Note: the PDK is modified. The flow below ran on IHP SG13G2 with a modified .lib file, in which the cells' delays, pin capacitances and power were randomly rescaled. The results are therefore not those of the original IHP SG13G2. The other PDK files (.lef, .gds, wire RC) are unchanged.

--- src/rtl/led_pkg.sv ---
// Shared encodings for the LED pattern engine: movement modes, the
// two-state control FSM and the bounce direction flag.
package led_pkg;

    // Movement mode encodings, as presented on the mode input.
    localparam logic [1:0] MODE_ROL  = 2'b00;
    localparam logic [1:0] MODE_ROR  = 2'b01;
    localparam logic [1:0] MODE_BNC  = 2'b10;
    localparam logic [1:0] MODE_HOLD = 2'b11;

    // Control FSM states. RUN is only left through reset.
    localparam logic ST_IDLE = 1'b0;
    localparam logic ST_RUN  = 1'b1;

    // Bounce direction: left moves lit LEDs towards the MSB.
    localparam logic DIR_L = 1'b0;
    localparam logic DIR_R = 1'b1;

endpackage

--- src/rtl/led_pattern_engine_tick_gen.sv ---
// Prescaler for the LED pattern engine. Counts 0..TICK_DIV-1 while enabled
// and raises tick for the single cycle in which the count sits at its last
// value; the count wraps to 0 on the following edge. clr wins over en.
module tick_gen #(
    parameter int TICK_DIV = 50_000_000
) (
    input  logic clk,
    input  logic rst,
    input  logic clr,
    input  logic en,
    output logic tick
);

    localparam int CNT_W = (TICK_DIV > 1) ? $clog2(TICK_DIV) : 1;
    localparam logic [CNT_W-1:0] CNT_LAST = CNT_W'(TICK_DIV - 1);

    logic [CNT_W-1:0] count_q;
    logic [CNT_W-1:0] count_d;

    // Next count: clear first, then wrap or increment while enabled.
    always_comb begin
        count_d = count_q;
        if (clr) begin
            count_d = '0;
        end else if (en) begin
            if (count_q == CNT_LAST) begin
                count_d = '0;
            end else begin
                count_d = count_q + 1'b1;
            end
        end
    end

    // Prescaler register, asynchronously cleared.
    always_ff @(posedge clk or posedge rst) begin
        if (rst) begin
            count_q <= '0;
        end else begin
            count_q <= count_d;
        end
    end

    assign tick = en && (count_q == CNT_LAST);

endmodule

--- src/rtl/led_pattern_engine.sv ---
// LED pattern engine top. Loads a right-aligned seed of switch+1 lit LEDs on
// a button press (or on a switch change while running) and then moves it
// once per prescaled tick: rotate-left, rotate-right, bounce or hold.
// Build option: define LED_INPUT_SYNC_EN to pass button and switch through a
// 2-flop synchroniser (adds 2 cycles of latency to both).
// busy is the registered FSM state (1 = RUN) and doubles as its debug view.
module led_pattern_engine
    import led_pkg::*;
#(
    parameter int LED_W    = 16,
    parameter int SEL_W    = 3,
    parameter int TICK_DIV = 50_000_000
) (
    input  logic             clk,
    input  logic             rst,
    input  logic             button,
    input  logic [SEL_W-1:0] switch,
    input  logic [1:0]       mode,
    output logic [LED_W-1:0] led,
    output logic             busy
);

    localparam int MSB = LED_W - 1;

    logic             btn_src;
    logic [SEL_W-1:0] sw_src;

`ifdef LED_INPUT_SYNC_EN
    logic [1:0]       btn_sync_q;
    logic [SEL_W-1:0] sw_sync1_q;
    logic [SEL_W-1:0] sw_sync2_q;

    // Two-flop synchronisers for the asynchronous board inputs.
    always_ff @(posedge clk or posedge rst) begin
        if (rst) begin
            btn_sync_q <= '0;
            sw_sync1_q <= '0;
            sw_sync2_q <= '0;
        end else begin
            btn_sync_q <= {btn_sync_q[0], button};
            sw_sync1_q <= switch;
            sw_sync2_q <= sw_sync1_q;
        end
    end

    assign btn_src = btn_sync_q[1];
    assign sw_src  = sw_sync2_q;
`else
    assign btn_src = button;
    assign sw_src  = switch;
`endif

    logic             state_q, state_d;
    logic             dir_q, dir_d;
    logic [LED_W-1:0] led_q, led_d;
    logic [SEL_W-1:0] sw_q, sw_d;
    logic             btn_q;

    logic             press;
    logic             sw_changed;
    logic             load;
    logic             tick;
    logic [LED_W-1:0] seed_v;

    assign press      = btn_src && !btn_q;
    assign sw_changed = (state_q == ST_RUN) && (sw_src != sw_q);
    // In IDLE only a press loads; a switch change counts only while running.
    assign load       = press || sw_changed;

    tick_gen #(
        .TICK_DIV (TICK_DIV)
    ) u_tick_gen (
        .clk  (clk),
        .rst  (rst),
        .clr  (load),
        .en   (state_q == ST_RUN),
        .tick (tick)
    );

    // Seed: the low switch+1 bits lit, right-aligned.
    always_comb begin
        seed_v = '0;
        for (int i = 0; i < LED_W; i++) begin
            seed_v[i] = (i <= int'(sw_src));
        end
    end

    // Next-state: a load beats a tick; a tick applies one move in the current mode.
    always_comb begin
        state_d = state_q;
        dir_d   = dir_q;
        led_d   = led_q;
        sw_d    = sw_q;
        if (load) begin
            state_d = ST_RUN;
            led_d   = seed_v;
            sw_d    = sw_src;
            dir_d   = (mode == MODE_ROR) ? DIR_R : DIR_L;
        end else if (tick) begin
            case (mode)
                MODE_ROL: led_d = {led_q[MSB-1:0], led_q[MSB]};
                MODE_ROR: led_d = {led_q[0], led_q[MSB:1]};
                MODE_BNC: begin
                    // A pattern filling the whole bank has nowhere to go.
                    if (led_q != '1) begin
                        if (dir_q == DIR_L) begin
                            if (led_q[MSB]) begin
                                dir_d = DIR_R;
                                led_d = led_q >> 1;
                            end else begin
                                led_d = led_q << 1;
                            end
                        end else begin
                            if (led_q[0]) begin
                                dir_d = DIR_L;
                                led_d = led_q << 1;
                            end else begin
                                led_d = led_q >> 1;
                            end
                        end
                    end
                end
                default: led_d = led_q;
            endcase
        end
    end

    // State registers; reset returns to IDLE with all LEDs lit.
    always_ff @(posedge clk or posedge rst) begin
        if (rst) begin
            state_q <= ST_IDLE;
            dir_q   <= DIR_L;
            led_q   <= '1;
            sw_q    <= '0;
            btn_q   <= 1'b0;
        end else begin
            state_q <= state_d;
            dir_q   <= dir_d;
            led_q   <= led_d;
            sw_q    <= sw_d;
            btn_q   <= btn_src;
        end
    end

    assign led  = led_q;
    assign busy = (state_q == ST_RUN);

endmodule

--- config.mk ---
export PLATFORM = ihp-sg13g2
export DESIGN_NAME = led_pattern_engine
export DESIGN_NICKNAME = d
export VERILOG_FILES = /design/src/rtl/led_pkg.sv /design/src/rtl/led_pattern_engine_tick_gen.sv /design/src/rtl/led_pattern_engine.sv
export SDC_FILE = /design/constraint.sdc
export NUM_CORES = 1
export LEC_CHECK = 0
export ABC_AREA = 1
export CAP_MARGIN = 20
export CORE_MARGIN = 30
export CORE_UTILIZATION = 63
export CTS_CLUSTER_DIAMETER = 100
export DETAILED_ROUTE_END_ITERATION = 12
export DONT_BUFFER_PORTS = 1
export GPL_ROUTABILITY_DRIVEN = 1
export LIB_FILES = /design/modified/sg13g2_stdcell_typ_1p20V_25C.lib
export PLACE_DENSITY = 0.88
export REMOVE_ABC_BUFFERS = 1
export SLEW_MARGIN = 30
export SYNTH_ARGS = -nofsm -noshare
export SYNTH_HDL_FRONTEND = slang
export SYNTH_HIERARCHICAL = 1
export SYNTH_SLANG_ARGS = --single-unit
export TNS_END_PERCENT = 10
--- constraint.sdc ---
create_clock -name clk -period 1.4 [get_ports clk]
set_clock_uncertainty 0.1 [all_clocks]
set_input_delay 0.07 -clock clk [delete_from_list [all_inputs] [get_ports clk]]
set_output_delay 0.07 -clock clk [all_outputs]
set_load 0.02 [all_outputs]
--- ihp-sg13g2_excerpts/config.mk ---
# Excerpt of ihp-sg13g2/config.mk
# A value set with ?= is a default, which the design's own settings replace.
export DONT_USE_CELLS += \
sg13g2_lgcp_1 \
sg13g2_sighold \
sg13g2_slgcp_1 \
sg13g2_dfrbp_2
export IO_PLACER_V ?= Metal2
export IO_PLACER_H ?= Metal3
export CORE_MARGIN ?= 17.5
export PLACE_DENSITY ?= 0.65
export MIN_ROUTING_LAYER    ?= Metal2
export MAX_ROUTING_LAYER    ?= Metal5
--- ihp-sg13g2_excerpts/tech.lef ---
# Excerpt of ihp-sg13g2/lef/sg13g2_tech.lef
LAYER Metal2
  TYPE ROUTING ;
  DIRECTION VERTICAL ;
  PITCH 0.48 ;
  WIDTH 0.20 ;
END Metal2
LAYER Metal3
  TYPE ROUTING ;
  DIRECTION HORIZONTAL ;
  PITCH 0.42 ;
  WIDTH 0.20 ;
END Metal3
LAYER Metal4
  TYPE ROUTING ;
  DIRECTION VERTICAL ;
  PITCH 0.48 ;
  WIDTH 0.20 ;
END Metal4
LAYER Metal5
  TYPE ROUTING ;
  DIRECTION HORIZONTAL ;
  PITCH 0.42 ;
  WIDTH 0.20 ;
END Metal5
# Excerpt of ihp-sg13g2/lef/sg13g2_stdcell.lef
SITE CoreSite
  CLASS CORE ;
  SIZE 0.48 BY 3.78 ;
END CoreSite
--- ihp-sg13g2_excerpts/setRC.tcl ---
# Excerpt of ihp-sg13g2/setRC.tcl
# kohm/um and pF/um, for estimates until the routed wires are extracted.
set_layer_rc -layer Metal2 -resistance 2.53519E-03 -capacitance 1.69121E-04
set_layer_rc -layer Metal3 -resistance 1.54329E-03 -capacitance 1.82832E-04
set_layer_rc -layer Metal4 -resistance 6.31424E-04 -capacitance 1.66454E-04
set_layer_rc -layer Metal5 -resistance 6.84051E-04 -capacitance 8.57431E-05
set_wire_rc -signal -resistance 2.07259E-03 -capacitance 1.73072E-04
set_wire_rc -clock -resistance 2.48603E-03 -capacitance 1.44812E-04
--- ihp-sg13g2_excerpts/modified/cells.lib ---
/* modified .lib: these are not the original PDK's values */
/* An excerpt, not the whole library; the values are the modified ones that the flow read. It holds,
   for a selection of cell families, the type with the most instances after synthesis of the first
   run. It also covers part of the worst setup path after synthesis of the first run. Delay tables
   are given for some arcs of that path, cut to the rows and columns near its slews and loads. The
   other tables are samples, cut to their first index points. Other cells, attributes and tables are
   omitted. */
/* /design/modified/sg13g2_stdcell_typ_1p20V_25C.lib (modified) */
library (sg13g2_stdcell_typ_1p20V_25C) {
  delay_model : table_lookup;
  capacitive_load_unit (1,pf);
  leakage_power_unit : "1pW";
  time_unit : "1ns";
  voltage_unit : "1V";
  nom_voltage : 1.2;
  power_lut_template (POWER_7x7ds1) {
    variable_1 : input_transition_time;
    variable_2 : total_output_net_capacitance;
  }
  lu_table_template (TIMING_DELAY_7x7ds1) {
    variable_1 : input_net_transition;
    variable_2 : total_output_net_capacitance;
  }
  power_lut_template (passive_POWER_7x1ds1) {
    variable_1 : input_transition_time;
  }
  cell (sg13g2_a21oi_1) {
    area : 9.072;
    cell_leakage_power : 60.6728;
    pin (Y) {
      direction : "output";
      function : "!((A1*A2)+B1)";
      timing () {
        related_pin : "A1";
        timing_sense : negative_unate;
        timing_type : combinational;
        cell_rise (TIMING_DELAY_7x7ds1) {
          index_1 ("0.0186, 0.0966, 0.174");
          index_2 ("0.001, 0.0234, 0.039");
          values ( \
            "0.0440956, 0.167981, 0.252612", \
            "0.0682889, 0.198492, 0.283522", \
            "0.0815324, 0.224145, 0.310256" \
          );
        }
      }
    }
    pin (A1) {
      direction : "input";
      capacitance : 0.00346601;
    }
    pin (A2) {
      direction : "input";
      capacitance : 0.00350691;
    }
    pin (B1) {
      direction : "input";
      capacitance : 0.00331003;
    }
  }
  cell (sg13g2_and3_1) {
    area : 12.7008;
    cell_leakage_power : 70.3978;
    pin (X) {
      direction : "output";
      function : "(A*B*C)";
      timing () {
        related_pin : "A";
        timing_sense : positive_unate;
        timing_type : combinational;
        cell_rise (TIMING_DELAY_7x7ds1) {
          index_1 ("0.0186, 0.0966, 0.174");
          index_2 ("0.001, 0.0234, 0.039");
          values ( \
            "0.0710213, 0.130751, 0.165482", \
            "0.096143, 0.156276, 0.191235", \
            "0.114431, 0.175777, 0.210752" \
          );
        }
      }
    }
    pin (A) {
      direction : "input";
      capacitance : 0.00375287;
    }
    pin (B) {
      direction : "input";
      capacitance : 0.00372133;
    }
    pin (C) {
      direction : "input";
      capacitance : 0.00373327;
    }
  }
  cell (sg13g2_buf_1) {
    area : 7.2576;
    pin (X) {
      direction : "output";
      function : "A";
      timing () {
        related_pin : "A";
        timing_sense : positive_unate;
        timing_type : combinational;
        cell_fall (TIMING_DELAY_7x7ds1) {
          index_1 ("0.0966, 0.174, 0.3294");
          index_2 ("0.0234, 0.039, 0.0648");
          values ( \
            "0.136451, 0.170002, 0.225144", \
            "0.156925, 0.190581, 0.24587", \
            "0.186805, 0.22037, 0.275721" \
          );
        }
      }
    }
    pin (A) {
      direction : "input";
      capacitance : 0.00237656;
    }
  }
  cell (sg13g2_buf_8) {
    area : 23.5872;
    cell_leakage_power : 706.544;
    pin (X) {
      direction : "output";
      function : "A";
    }
    pin (A) {
      direction : "input";
      capacitance : 0.00899407;
    }
  }
  cell (sg13g2_dfrbpq_1) {
    area : 48.9888;
    cell_leakage_power : 265.468;
    pin (Q) {
      direction : "output";
      function : "IQ";
      timing () {
        related_pin : "CLK";
        timing_sense : non_unate;
        timing_type : rising_edge;
        cell_rise (TIMING_DELAY_7x7ds1) {
          index_1 ("0.0186, 0.0966");
          index_2 ("0.001, 0.0234, 0.039");
          values ( \
            "0.161001, 0.228203, 0.272818", \
            "0.199699, 0.267493, 0.312228" \
          );
        }
      }
    }
    pin (CLK) {
      direction : "input";
      capacitance : 0.00335131;
      internal_power () {
        rise_power (passive_POWER_7x1ds1) {
          index_1 ("0.0186, 0.0966");
          values ( \
            "0.0151341, 0.0146049" \
          );
        }
      }
    }
    pin (D) {
      direction : "input";
      capacitance : 0.00171774;
    }
    pin (RESET_B) {
      direction : "input";
      capacitance : 0.00615486;
    }
    ff (IQ,IQN) {
      clear : "RESET_B'";
      clocked_on : "CLK";
      next_state : "D";
    }
  }
  cell (sg13g2_inv_1) {
    area : 5.4432;
    cell_leakage_power : 50.4026;
    pin (Y) {
      direction : "output";
      function : "!(A)";
      timing () {
        related_pin : "A";
        timing_sense : negative_unate;
        timing_type : combinational;
        cell_fall (TIMING_DELAY_7x7ds1) {
          index_1 ("0.0186, 0.0966");
          index_2 ("0.001, 0.0234");
          values ( \
            "0.0157082, 0.0569971", \
            "0.0313505, 0.0931015" \
          );
        }
      }
    }
    pin (A) {
      direction : "input";
      capacitance : 0.00358431;
    }
  }
  cell (sg13g2_nand2_1) {
    area : 7.2576;
    cell_leakage_power : 85.3079;
    pin (Y) {
      direction : "output";
      function : "!(A*B)";
      internal_power () {
        related_pin : "B";
        rise_power (POWER_7x7ds1) {
          index_1 ("0.0186, 0.0966, 0.174");
          index_2 ("0.001, 0.0234");
          values ( \
            "0.0022826, 0.00245524", \
            "0.00210409, 0.00229595", \
            "0.00224022, 0.00222379" \
          );
        }
      }
    }
    pin (A) {
      direction : "input";
      capacitance : 0.00277049;
    }
    pin (B) {
      direction : "input";
      capacitance : 0.002859;
    }
  }
  cell (sg13g2_nand3_1) {
    area : 9.072;
    pin (Y) {
      direction : "output";
      function : "!(A*B*C)";
      timing () {
        related_pin : "C";
        timing_sense : negative_unate;
        timing_type : combinational;
        cell_rise (TIMING_DELAY_7x7ds1) {
          index_1 ("0.0186, 0.0966");
          index_2 ("0.001, 0.0234, 0.039");
          values ( \
            "0.0219706, 0.0671259, 0.0976087", \
            "0.0432275, 0.0977144, 0.128831" \
          );
        }
      }
    }
    pin (A) {
      direction : "input";
      capacitance : 0.00276458;
    }
    pin (B) {
      direction : "input";
      capacitance : 0.00288911;
    }
    pin (C) {
      direction : "input";
      capacitance : 0.00286;
    }
  }
  cell (sg13g2_nand4_1) {
    area : 10.8864;
    pin (Y) {
      direction : "output";
      function : "!(A*B*C*D)";
      timing () {
        related_pin : "C";
        timing_sense : negative_unate;
        timing_type : combinational;
        cell_fall (TIMING_DELAY_7x7ds1) {
          index_1 ("0.0186, 0.0966");
          index_2 ("0.001, 0.0234");
          values ( \
            "0.0554328, 0.17998", \
            "0.073388, 0.200971" \
          );
        }
      }
    }
    pin (A) {
      direction : "input";
      capacitance : 0.00275619;
    }
    pin (B) {
      direction : "input";
      capacitance : 0.00288993;
    }
    pin (C) {
      direction : "input";
      capacitance : 0.00290791;
    }
    pin (D) {
      direction : "input";
      capacitance : 0.00287937;
    }
  }
  cell (sg13g2_nor2_1) {
    area : 7.2576;
    cell_leakage_power : 58.8757;
    pin (Y) {
      direction : "output";
      function : "!(A+B)";
      internal_power () {
        related_pin : "B";
        rise_power (POWER_7x7ds1) {
          index_1 ("0.0186, 0.0966, 0.174");
          index_2 ("0.001, 0.0234, 0.039");
          values ( \
            "0.00304878, 0.00361903, 0.00362245", \
            "0.00293493, 0.00327331, 0.00332179", \
            "0.00314524, 0.00324312, 0.00326911" \
          );
        }
      }
    }
    pin (A) {
      direction : "input";
      capacitance : 0.00377044;
    }
    pin (B) {
      direction : "input";
      capacitance : 0.00361963;
    }
  }
  cell (sg13g2_nor2b_1) {
    area : 9.072;
    pin (Y) {
      direction : "output";
      function : "!(A+!B_N)";
      timing () {
        related_pin : "B_N";
        timing_sense : positive_unate;
        timing_type : combinational;
        cell_rise (TIMING_DELAY_7x7ds1) {
          index_1 ("0.0966, 0.174");
          index_2 ("0.001, 0.0234");
          values ( \
            "0.0643117, 0.144561", \
            "0.0774633, 0.157823" \
          );
        }
      }
    }
    pin (A) {
      direction : "input";
      capacitance : 0.00362512;
    }
    pin (B_N) {
      direction : "input";
      capacitance : 0.00280975;
    }
  }
  cell (sg13g2_o21ai_1) {
    area : 9.072;
    cell_leakage_power : 100.046;
    pin (Y) {
      direction : "output";
      function : "!((A1+A2)*B1)";
      timing () {
        related_pin : "A1";
        timing_sense : negative_unate;
        timing_type : combinational;
        cell_rise (TIMING_DELAY_7x7ds1) {
          index_1 ("0.0186, 0.0966, 0.174");
          index_2 ("0.001, 0.0234, 0.039");
          values ( \
            "0.0454522, 0.152066, 0.225069", \
            "0.0648368, 0.174102, 0.247297", \
            "0.0774411, 0.19296, 0.266423" \
          );
        }
      }
    }
    pin (A1) {
      direction : "input";
      capacitance : 0.00323669;
    }
    pin (A2) {
      direction : "input";
      capacitance : 0.00320698;
    }
    pin (B1) {
      direction : "input";
      capacitance : 0.00308124;
    }
  }
  cell (sg13g2_xnor2_1) {
    area : 14.5152;
    cell_leakage_power : 146.075;
    pin (Y) {
      direction : "output";
      function : "!(A^B)";
      timing () {
        related_pin : "A";
        timing_sense : non_unate;
        timing_type : combinational;
        cell_rise (TIMING_DELAY_7x7ds1) {
          index_1 ("0.0186, 0.0966, 0.174");
          index_2 ("0.001, 0.0234, 0.039");
          values ( \
            "0.0348135, 0.119306, 0.176862", \
            "0.0524402, 0.139893, 0.197683", \
            "0.0633902, 0.157675, 0.215964" \
          );
        }
      }
    }
    pin (A) {
      direction : "input";
      capacitance : 0.00624019;
    }
    pin (B) {
      direction : "input";
      capacitance : 0.00564802;
    }
  }
}
Results with the modified .lib:
### Cells and area after synthesis of the first run, for the excerpt's cell types

Cells by type
* nand2_1: number 72, area 522.5 sq um
* nor2_1: number 51, area 370.1 sq um
* inv_1: number 50, area 272.2 sq um
* dfrbpq_1: number 48, area 2351.5 sq um
* nand3_1: number 47, area 426.4 sq um
* o21ai_1: number 26, area 235.9 sq um
* a21oi_1: number 12, area 108.9 sq um
* nand4_1: number 11, area 119.8 sq um
* nor2b_1: number 6, area 54.4 sq um
* buf_8: number 4, area 94.3 sq um
* xnor2_1: number 4, area 58.1 sq um
* buf_1: number 4, area 29.0 sq um
* and3_1: number 1, area 12.7 sq um
* types not in the excerpt (13): number 58, area 607.8 sq um
* all cells: number 394, area 5263.6 sq um

### Worst setup path after synthesis of the first run, arc by arc

OpenSTA, ideal clock, no wires.

* kind: flip-flop to flip-flop
* clock arrival at the launching flip-flop: 0.0000 ns

Arcs
* dfrbpq_1: timing arc CLK to Q, transitions rise to rise, input transition 0.0000 ns, fanout 4, output load 0.0126 pF, arc delay 0.1864 ns, arrival at the output 0.1864 ns
* inv_1: timing arc A to Y, transitions rise to fall, input transition 0.0635 ns, fanout 2, output load 0.0066 pF, arc delay 0.0378 ns, arrival at the output 0.2243 ns
* nor3_1: timing arc B to Y, transitions fall to rise, input transition 0.0274 ns, fanout 2, output load 0.0067 pF, arc delay 0.0760 ns, arrival at the output 0.3003 ns
* nand4_1: timing arc C to Y, transitions rise to fall, input transition 0.0750 ns, fanout 1, output load 0.0034 pF, arc delay 0.0820 ns, arrival at the output 0.3823 ns
* nor4_1: timing arc D to Y, transitions fall to rise, input transition 0.0579 ns, fanout 3, output load 0.0103 pF, arc delay 0.1194 ns, arrival at the output 0.5016 ns
* nor2b_1: timing arc B_N to Y, transitions rise to rise, input transition 0.1422 ns, fanout 3, output load 0.0089 pF, arc delay 0.1005 ns, arrival at the output 0.6021 ns
* nand2_1: timing arc B to Y, transitions rise to fall, input transition 0.0613 ns, fanout 9, output load 0.0269 pF, arc delay 0.1140 ns, arrival at the output 0.7161 ns
* buf_1: timing arc A to X, transitions fall to fall, input transition 0.1126 ns, fanout 10, output load 0.0275 pF, arc delay 0.1495 ns, arrival at the output 0.8656 ns
* nand3_1: timing arc C to Y, transitions fall to rise, input transition 0.0890 ns, fanout 1, output load 0.0030 pF, arc delay 0.0459 ns, arrival at the output 0.9115 ns
* nand3_1: timing arc B to Y, transitions rise to fall, input transition 0.0321 ns, fanout 1, output load 0.0017 pF, arc delay 0.0436 ns, arrival at the output 0.9551 ns

* arrival: 0.9551 ns
* data required time: 1.1755 ns
* path slack: 0.2204 ns

Results with the modified .lib:
==> flow_summary_export.csv, run 1 <==
group,metric,value,unit
outcome,status,"completed",
power,ir_drop,8.006,mV
power,p_leak,0.1226,µW
sta,worst_pin_slew,248.7,ps
sta,drv_fanout,0,
power,p_total,3504,µW
floorplanning,start_util,63.96,%
routing,metal3_length,3.781,mm
clock_tree,post-cts-setup-buffer-count,0,
global_route,grt_start_max_net_pins,9,
sta,min_period,1304,ps
flow_run,maxCapViolCount,0,
global_route,grt.total_usage,5.656,%
logic_synthesis,synth_top_area_share,44.67,%
global_route,grt_overflow,0,
logic_synthesis,yosysSeqAreaShare,44.67,%
critical_path,path_class,"primary input to register",
routing,first_pass_iters,4,
critical_path,critPathBufInv,3,
sta,final-setup-viol-count,0,
floorplanning,fp.dieW,151.4,µm
routing,ant_nets,0,
global_route,grt_pass1_vias,2503,
placement,dp_cells,406,
layout,stdcell_area,0.005587,mm²
routing,routed_wl,9.624,mm
logic_synthesis,avgSynthCellArea,13.36,µm²
sta,finalCritPeriodShare,93.13,%
floorplanning,tapCellCount,0,
logic_synthesis,synthFlopType,"dfrbpq_1",
logic_synthesis,synth_area,0.005264,mm²
layout,stdcell_count,426,
floorplanning,dieArea,0.02292,mm²
power,power_density,627.3,mW/mm²
routing,drtIter0Drc,165,
critical_path,r2r_setup_slack,120,ps
sta,setup_tns,0,ps
logic_synthesis,yosysTopAreaCell,"dfrbpq_1",
floorplanning,fp.dieH,151.4,µm
critical_path,path_cells,"dlygate4sd3_1 > xor2_1 > nor2_1 > nand2_1 > nand2_2 > inv_1 > nor2_1 > nor2b_1 > buf_2 > nand2_1 > o21ai_1",
clock_tree,htreeDepth,3,
routing,wl_metal4,449,µm
clock_tree,clkTransAtPathRegs,40,ps
routing,drcViolationCount,0,
critical_path,cp-end-kind,"register",
logic_synthesis,synth-warning-count,4,
logic_synthesis,synth-seq-cells,48,
layout,drive_gt1_share,7.512,%
critical_path,cp_slowest_stage_delay,430,ps
clock_tree,cts-root-buf,"buf_4",
logic_synthesis,yosys-top-cells-area,"dfrbpq_1 45%, nand2_1 9.9%, nand3_1 8.1%",
placement,dp_hpwl,7.350,mm
routing,avgRoutedWirePerCell,22.59,µm
sta,finalHoldViolCount,0,
routing,vias_per_cell,6.324,
floorplanning,core,0.008230,mm²
logic_synthesis,yosys.cell_types.count,26,
placement,port_buffers,0,
routing,vias,2694,
global_route,antenna_found_initial,0,
sta,rsz0062_at_grt,"no",
floorplanning,rows,24,
sta,layout_setup_ws,96.16,ps
layout,final_nets,436,
floorplanning,pin_count,25,
critical_path,crit_arrival,1300,ps
hold_path,hp-class,"primary input to register",
clock_tree,cts_buffer_depth,2,
critical_path,crit_slowest_cell,"dlygate4sd3_1",
placement,post-place-ws,116.0,ps
clock_tree,clock-sinks,48,
layout,diodes,0,
sta,slew_headroom,90.08,%
clock_tree,cts_buffers,9,
layout,area_growth,6.136,%
placement,gp_congestion,0.4901,
critical_path,required,1390,ps
sta,finalMaxSlewViolations,0,
clock_tree,cts_tree,"done",
clock_tree,clk_latency,220,ps
sta,fmax,0.7670,GHz
placement,placed_cell_area,0.005274,mm²
global_route,grt_pass1_wl,15.60,mm
critical_path,crit_family,"buffers and inverters",
critical_path,cp_max_fo,7,
critical_path,crit_path_start_kind,"primary input",
logic_synthesis,synthCells,394,
routing,drt-metal2-wl,5.346,mm
tightest hold or removal path: cells and delay by family:
family | cells | cell delay [ps]
AOI/OAI and AO/OA | 1 | 60
and+or+nand+nor | 3 | 130
xor gates and xnor gates | 1 | 40
cells in the mapped netlist (2+ instances only):
| cell | count |
|---|---|
| nand4_1 | 11 |
| nand2_2 | 10 |
| nand3b_1 | 2 |
| xor2_1 | 3 |
| inv_1 | 50 |
| buf_1 | 4 |
| inv_2 | 2 |
| nor2b_1 | 6 |
| o21ai_1 | 26 |
| dfrbpq_1 | 48 |
| nand2_1 | 72 |
| xnor2_1 | 4 |
| nor2_1 | 51 |
| nand2b_1 | 10 |
| buf_4 | 2 |
| a21oi_1 | 12 |
| buf_8 | 4 |
| nor3_2 | 2 |
| nor4_1 | 2 |
| nand3_1 | 47 |
| nor2_2 | 4 |
| nor3_1 | 18 |
report_power, final:
part           switching [µW]  total, µW  internal, µW
logic                     209        339           130
clock network             310        512           202
registers                52.7       2650          2600
cell families after synthesis:
logic type | count (synthesis) | synth area share (%)
AOI/OAI and AO/OA | 39 | 6.791
xor gates and xnor gates | 7 | 1.930
buffers and inverters | 63 | 8.514
DFF | 48 | 44.67
and+or+nand+nor | 237 | 38.09
worst paths after layout:
check                                                   start                                  to  cells past startpoint
setup reg to reg           u_tick_gen/count_q[21]$_DFFE_PP0P_                  led[8]$_DFFE_PP1P_                      9
min in group asynchronous                                 rst                   dir_q$_DFFE_PP0P_                      1
setup / recovery                                    switch[0]  u_tick_gen/count_q[15]$_DFFE_PP0P_                     11
hold / removal                                      switch[2]                 sw_q[1]$_DFFE_PP0P_                      5
max in group asynchronous                                 rst  u_tick_gen/count_q[25]$_DFFE_PP0P_                      3
hold reg to reg             u_tick_gen/count_q[6]$_DFFE_PP0P_   u_tick_gen/count_q[6]$_DFFE_PP0P_                      2
state kept, by name, summed over array words and instances, names as in the netlist:
signal and cells:
led 16, btn_q 1, busy 1, u_tick_gen/count_q 26, sw_q 3, dir_q 1
per-layer routing:
metal / up-vias / share of wire [%] / track usage [%]
Metal2: 1221 / 56 / 15.80
Metal5: - / 0.48 / 0
Metal3: 87 / 39 / 7.741
Metal1: 1382 / - / -
Metal4: 4 / 4.7 / 0.03872
placed cells by master, fill, tap and decap left out, drive strengths merged:
| master | count |
|---|---|
| xor2 | 3 |
| dlygate4sd3 | 11 |
| a21o | 1 |
| nor2b | 7 |
| nor3 | 20 |
| nand4 | 11 |
| xnor2 | 4 |
| nand2 | 82 |
| and3 | 1 |
| buf | 32 |
| nand2b | 10 |
| o21ai | 26 |
| inv | 52 |
| dfrbpq | 48 |
| a21oi | 12 |
| nand3b | 2 |
| nor4 | 2 |
| nand3 | 47 |
| nor2 | 55 |
layout make-up:
class | count | area [µm²]
Sequential cell | 48 | 2351
Clock buffer | 9 | 130.6
Timing Repair Buffer | 34 | 353.8
Inverter | 52 | 286.7
Multi-Input combinational cell | 283 | 2464
Fill cell | 419 | 2644
repair_timing:
action                                  CTS  global route
hold endpoints to repair                 18             0
endpoints found under the setup margin    0             2
resized for setup                         0             1
hold buffers                             11             0
metrics by stage:
step           hold WS, ps  utilization, %
5_1_grt              13.09           67.88
2_1_floorplan        3.197               -
3_3_place_gp         3.995           64.09
4_1_cts             0.4552           67.86
3_5_place_dp         3.998           64.09
6_report             16.23           67.88
Power figures use the tool's default switching activity.
==> run 2, diff against run 1 <==
==> constraint.sdc (replaced) <==
create_clock -name clk -period 1.4 [get_ports clk]
set_clock_uncertainty 0.1 [all_clocks]
set_input_delay 0.21 -clock clk [delete_from_list [all_inputs] [get_ports clk]]
set_output_delay 0.21 -clock clk [all_outputs]
set_load 0.02 [all_outputs]
Results with the modified .lib:
==> flow_summary_export.csv, run 2 (synthesis results as in run 1) <==
group,metric,value,unit
floorplanning,core,0.008230,mm²
hold_path,hp-class,"primary input to register",
placement,dp_cells,406,
layout,multi_input_area,0.002464,mm²
floorplanning,tapCellCount,0,
layout,final_nets,427,
critical_path,critPathBufInv,2,
layout,stdcell_count,417,
routing,first_pass_iters,4,
global_route,grt_pass1_wl,15.26,mm
hold_path,hold_depth,2,
critical_path,critPathMostFrequentCell,"nand3_1",
floorplanning,fp.dieW,151.4,µm
critical_path,crit_cells,9,
sta,finalHoldViolCount,0,
critical_path,r2r_setup_slack,110,ps
layout,diodes,0,
floorplanning,pin_count,25,
sta,slew_headroom,89.27,%
sta,finalMaxSlewViolations,0,
floorplanning,start_util,63.96,%
flow_run,maxCapViolCount,0,
floorplanning,rows,24,
sta,fmax,0.7761,GHz
global_route,grt_overflow,0,
sta,setup_tns,0,ps
power,p_total,3479,µW
clock_tree,clk_latency,220,ps
placement,dp_hpwl,7.259,mm
critical_path,path_cells,"inv_1 > nor3_1 > nand4_1 > nor4_1 > nor2b_1 > nand3_1 > buf_2 > nand3_1 > nand3_1",
sta,rsz0062_at_grt,"no",
routing,drcViolationCount,0,
layout,seq_area,0.002351,mm²
critical_path,cp_slowest_stage_delay,220,ps
clock_tree,clkTransAtPathRegs,50,ps
sta,min_period,1288,ps
global_route,antenna_found_initial,0,
critical_path,crit_slowest_cell,"dfrbpq_1",
sta,finalCritPeriodShare,92.03,%
critical_path,crit_family,"simple AND/OR/NAND/NOR gates",
critical_path,required,1400,ps
global_route,grt.total_usage,5.486,%
placement,placed_cell_area,0.005274,mm²
layout,largest_reg_flops,26,
clock_tree,post-cts-setup-buffer-count,0,
clock_tree,clock-sinks,48,
power,power_density,639.6,mW/mm²
floorplanning,fp.dieH,151.4,µm
sta,drv_fanout,0,
power,p_leak,0.1247,µW
clock_tree,cts-root-buf,"buf_4",
layout,layout_common_cells,"72 x nand2_1, 51 x nor2_1, 50 x inv_1",
routing,vias,2653,
routing,ant_nets,0,
clock_tree,cts_tree,"done",
layout,fillers,430,
routing,vias_per_cell,6.362,
layout,layout_commonest_cell,"nand2_1",
sta,worst_pin_slew,269.1,ps
placement,gp_congestion,0.4882,
global_route,grt_start_max_net_pins,9,
critical_path,cp_max_fo,8,
floorplanning,dieArea,0.02292,mm²
layout,top_register,"u_tick_gen/count_q",
placement,port_buffers,0,
layout,stdcell_area,0.005440,mm²
layout,area_growth,3.344,%
clock_tree,cts_buffer_depth,2,
routing,avgRoutedWirePerCell,22.00,µm
critical_path,path_class,"register to register",
power,ir_drop,7.475,mV
clock_tree,cts_buffers,9,
critical_path,crit_arrival,1290,ps
sta,hold_ws,22.54,ps
layout,drive_gt1_share,7.674,%
routing,routed_wl,9.174,mm
critical_path,ff2ff_path_depth,9,
global_route,grt_pass1_vias,2568,
clock_tree,htreeDepth,3,
critical_path,crit_path_start_kind,"register",
outcome,status,"completed",
sta,final-setup-viol-count,0,
critical_path,cp-end-kind,"register",
routing,drtIter0Drc,177,
==> run 2: cell count changes in the layout (fill, tap and decap cells not counted), sizes merged <==
cell,delta
dlygate4sd3,-9
==> run 2: final cells by class <==
cell class                 instances  share of cell area [%]
multi-input combinational        283                   45.30
timing repair buffer              25                   3.803
sequential                        48                   43.23
clock buffer                       9                   2.402
inverter                          52                   5.270
==> run 2: timing repair <==
action,4_1_cts,5_1_grt
hold buffers,2,0
endpoints found under the setup margin,0,7
resized for setup,0,1
endpoints found under the hold margin,2,0
==> run 2: routing by layer <==
metal | part of all wire [%] | wire [µm] | up-vias | track usage (%)
Metal5 | 0.45 | 41 | - | 0
Metal4 | 3.3 | 301 | 2 | 0.07744
Metal3 | 40 | 3687 | 79 | 8.234
Metal2 | 56 | 5143 | 1215 | 14.35
Metal1 | - | - | 1357 | -
==> run 2: where the power goes <==
part | total [µW] | internal, µW | switching, µW
Clock | 514 | 202 | 312
Sequential | 2650 | 2600 | 50.0
Combinational | 314 | 115 | 199
Total | 3480 | 2920 | 561
==> run 2: worst paths after layout <==
kind                                                    startpoint                           endpoint
worst max register to register  u_tick_gen/count_q[21]$_DFFE_PP0P_                 led[8]$_DFFE_PP1P_
max in group asynchronous                                      rst                 led[5]$_DFFE_PP1P_
worst min-delay path                                     switch[1]                sw_q[1]$_DFFE_PP0P_
worst max-delay path            u_tick_gen/count_q[21]$_DFFE_PP0P_                 led[8]$_DFFE_PP1P_
min in group asynchronous                                      rst  u_tick_gen/count_q[5]$_DFFE_PP0P_
worst min register to register   u_tick_gen/count_q[4]$_DFFE_PP0P_  u_tick_gen/count_q[4]$_DFFE_PP0P_
==> run 2: stage by stage <==
| stage | worst slack [ps] | util, % |
|---|---|---|
| detailed placement | 94.57 | 64.09 |
| CTS | 87.87 | 66.07 |
| global placement | 156.1 | 64.09 |
| floorplan | 112.9 | - |
| global route | 0.5521 | 66.09 |
| finish | 111.6 | 66.09 |
==> run 3, diff against run 2 <==
--- a/config.mk
+++ b/config.mk
@@ -14,6 +14,7 @@
 export DONT_BUFFER_PORTS = 1
 export GPL_ROUTABILITY_DRIVEN = 1
 export LIB_FILES = /design/modified/sg13g2_stdcell_typ_1p20V_25C.lib
+export MAX_ROUTING_LAYER = Metal4
 export PLACE_DENSITY = 0.88
 export REMOVE_ABC_BUFFERS = 1
 export SLEW_MARGIN = 30
==> constraint.sdc (replaced) <==
create_clock -name clk -period 1.4 [get_ports clk]
set_clock_uncertainty 0.1 [all_clocks]
set_input_delay 0.21 -clock clk [delete_from_list [all_inputs] [get_ports clk]]
set_output_delay 0.21 -clock clk [all_outputs]
set_load 0.1 [all_outputs]
Results with the modified .lib:
==> flow_summary_export.csv, run 3 (synthesis results as in run 1) <==
group,metric,value,unit
placement,port_buffers,0,
floorplanning,fp.dieW,151.4,µm
routing,drtIter0Drc,224,
layout,largest_reg_flops,26,
flow_run,maxCapViolCount,0,
critical_path,critPathMostFrequentCell,"nand3_1",
placement,gp_congestion,0.6039,
sta,finalHoldViolCount,0,
clock_tree,clkTransAtPathRegs,50,ps
global_route,grt.total_usage,7.837,%
sta,worst_pin_slew,451.9,ps
clock_tree,cts-root-buf,"buf_4",
global_route,use_metal4,0,%
critical_path,crit_path_start_kind,"register",
floorplanning,core,0.008230,mm²
global_route,antenna_found_initial,0,
critical_path,crit_cells,9,
layout,fillers,431,
critical_path,r2r_setup_slack,100,ps
outcome,status,"completed",
routing,vias,2716,
routing,first_pass_iters,4,
clock_tree,cts_tree,"done",
power,p_sw,685.1,µW
global_route,grt_overflow,0,
power,pwr-share-clk,14.2,%
clock_tree,clk_latency,220,ps
layout,area_growth,5.895,%
power,ir_drop,4.973,mV
critical_path,crit_family,"simple AND/OR/NAND/NOR gates",
layout,layout_common_cells,"72 x nand2_1, 51 x nor2_1, 50 x inv_1",
clock_tree,cts_buffers,9,
hold_path,min-delay-start,"switch[1]",
global_route,busiest_layer,"Metal2",
critical_path,path_class,"register to register",
critical_path,path_cells,"inv_1 > nor3_1 > nand4_1 > nor4_1 > nor2b_1 > nand3_1 > buf_1 > nand3_1 > nand3_1",
power,power.internal,2933,µW
critical_path,cp-end-kind,"register",
critical_path,timing.rr.start,"u_tick_gen/count_q[21]$_DFFE_PP0P_",
power,switching_share,18.93,%
critical_path,critPathBufInv,2,
clock_tree,clock-sinks,48,
critical_path,crit_slowest_cell,"dfrbpq_1",
power,p_leak,0.1209,µW
sta,fmax,0.7670,GHz
floorplanning,dieArea,0.02292,mm²
routing,vias_per_cell,6.258,
critical_path,ff2ff_path_depth,9,
critical_path,required,1410,ps
floorplanning,pin_count,25,
sta,slew_headroom,81.98,%
routing,routed_wl,9.633,mm
power,p_seq_share,73.3,%
global_route,grt_use_metal2,15.86,%
global_route,grt_pass1_wl,15.47,mm
layout,final_nets,444,
critical_path,cp_slowest_stage_delay,220,ps
power,p_total,3618,µW
sta,finalCritPeriodShare,93.13,%
sta,drv_fanout,0,
hold_path,hp-class,"primary input to register",
placement,dp_hpwl,7.541,mm
critical_path,crit_path_start,"u_tick_gen/count_q[21]$_DFFE_PP0P_",
clock_tree,post-cts-setup-buffer-count,0,
power,p_comb_share,12.5,%
sta,final-setup-viol-count,0,
floorplanning,tapCellCount,0,
layout,top_register,"u_tick_gen/count_q",
global_route,use_metal3,7.696,%
sta,rsz0062_at_grt,"no",
global_route,grt_start_max_net_pins,9,
layout,diodes,0,
layout,drive_gt1_share,8.756,%
layout,final_core_utilization,67.72,%
critical_path,cp_max_fo,8,
sta,finalMaxSlewViolations,0,
clock_tree,cts_buffer_depth,2,
sta,min_period,1304,ps
clock_tree,cts_resized,0,
clock_tree,htreeDepth,3,
global_route,grt_pass1_vias,2566,
critical_path,crit_arrival,1310,ps
routing,ant_nets,0,
routing,avgRoutedWirePerCell,22.20,µm
power,power_density,649.2,mW/mm²
layout,layout_commonest_cell,"nand2_1",
hold_path,hold_depth,2,
routing,drcViolationCount,0,
floorplanning,rows,24,
floorplanning,start_util,63.96,%
floorplanning,fp.dieH,151.4,µm
run 3: cell types whose count changed in the layout (fill, tap and decap cells not counted):
cell / delta
buf_1: +11
buf_2: +6
run 3: area by class of cell:
| type | instances | area (µm²) | area share (%) |
|---|---|---|---|
| Inverter | 52 | 286.7 | 5.143 |
| Timing Repair Buffer | 42 | 341.1 | 6.120 |
| Clock buffer | 9 | 130.6 | 2.344 |
| Multi-Input combinational cell | 283 | 2464 | 44.21 |
| Sequential cell | 48 | 2351 | 42.19 |
run 3: per-layer routing:
metal | routed length [µm] | vias to the layer above
Metal2 | 5224 | 1201
Metal3 | 3849 | 116
Metal1 | - | 1399
Metal5 | 0 | -
Metal4 | 559 | 0
run 3: final timing paths:
path                                                endpoint
setup / recovery                         led[13]$_DFFE_PP1P_
hold / removal                           sw_q[1]$_DFFE_PP0P_
setup reg to reg                         led[13]$_DFFE_PP1P_
hold reg to reg            u_tick_gen/count_q[6]$_DFFE_PP0P_
max in group asynchronous                 led[0]$_DFFE_PP1P_
min in group asynchronous  u_tick_gen/count_q[6]$_DFFE_PP0P_
run 3: worst register-to-register path, stage by stage, from the launching register on:
cell and delay [ps]:
dfrbpq_1 220, inv_1 50, nor3_1 100, nand4_1 100, nor4_1 110, nor2b_1 110
nand3_1 150, buf_1 170, nand3_1 50, nand3_1 50
run 3: power by group through the flow:
stage          Sequential, µW  Clock (µW)  Combinational (µW)
3_5_place_dp             2690           0                 449
4_1_cts                  2650         527                 454
6_report                 2650         514                 451
3_3_place_gp             2680           0                 440
5_1_grt                  2660         563                 492
2_1_floorplan            2670           0                 359
run 3: metrics by stage:
stage / setup slack [ps] / cells / hold WS (ps) / TNS [ps] / cell area, µm²
6_report: 96.19 / 434 / 20.38 / 0 / 5574
5_1_grt: 4.582 / 434 / 12.70 / 0 / 5574
4_1_cts: 107.7 / 434 / 14.29 / 0 / 5574
3_5_place_dp: 121.7 / 423 / 144.1 / 0 / 5411
3_3_place_gp: 156.9 / 423 / 144.1 / 0 / 5411
2_1_floorplan: -151.7 / 383 / 143.2 / -1315 / 5102
run 3: what timing repair did:
action / in CTS / in global routing
endpoints found under the setup margin: 0 / 0
hold buffers: 2 / 0
endpoints found under the hold margin: 2 / 0
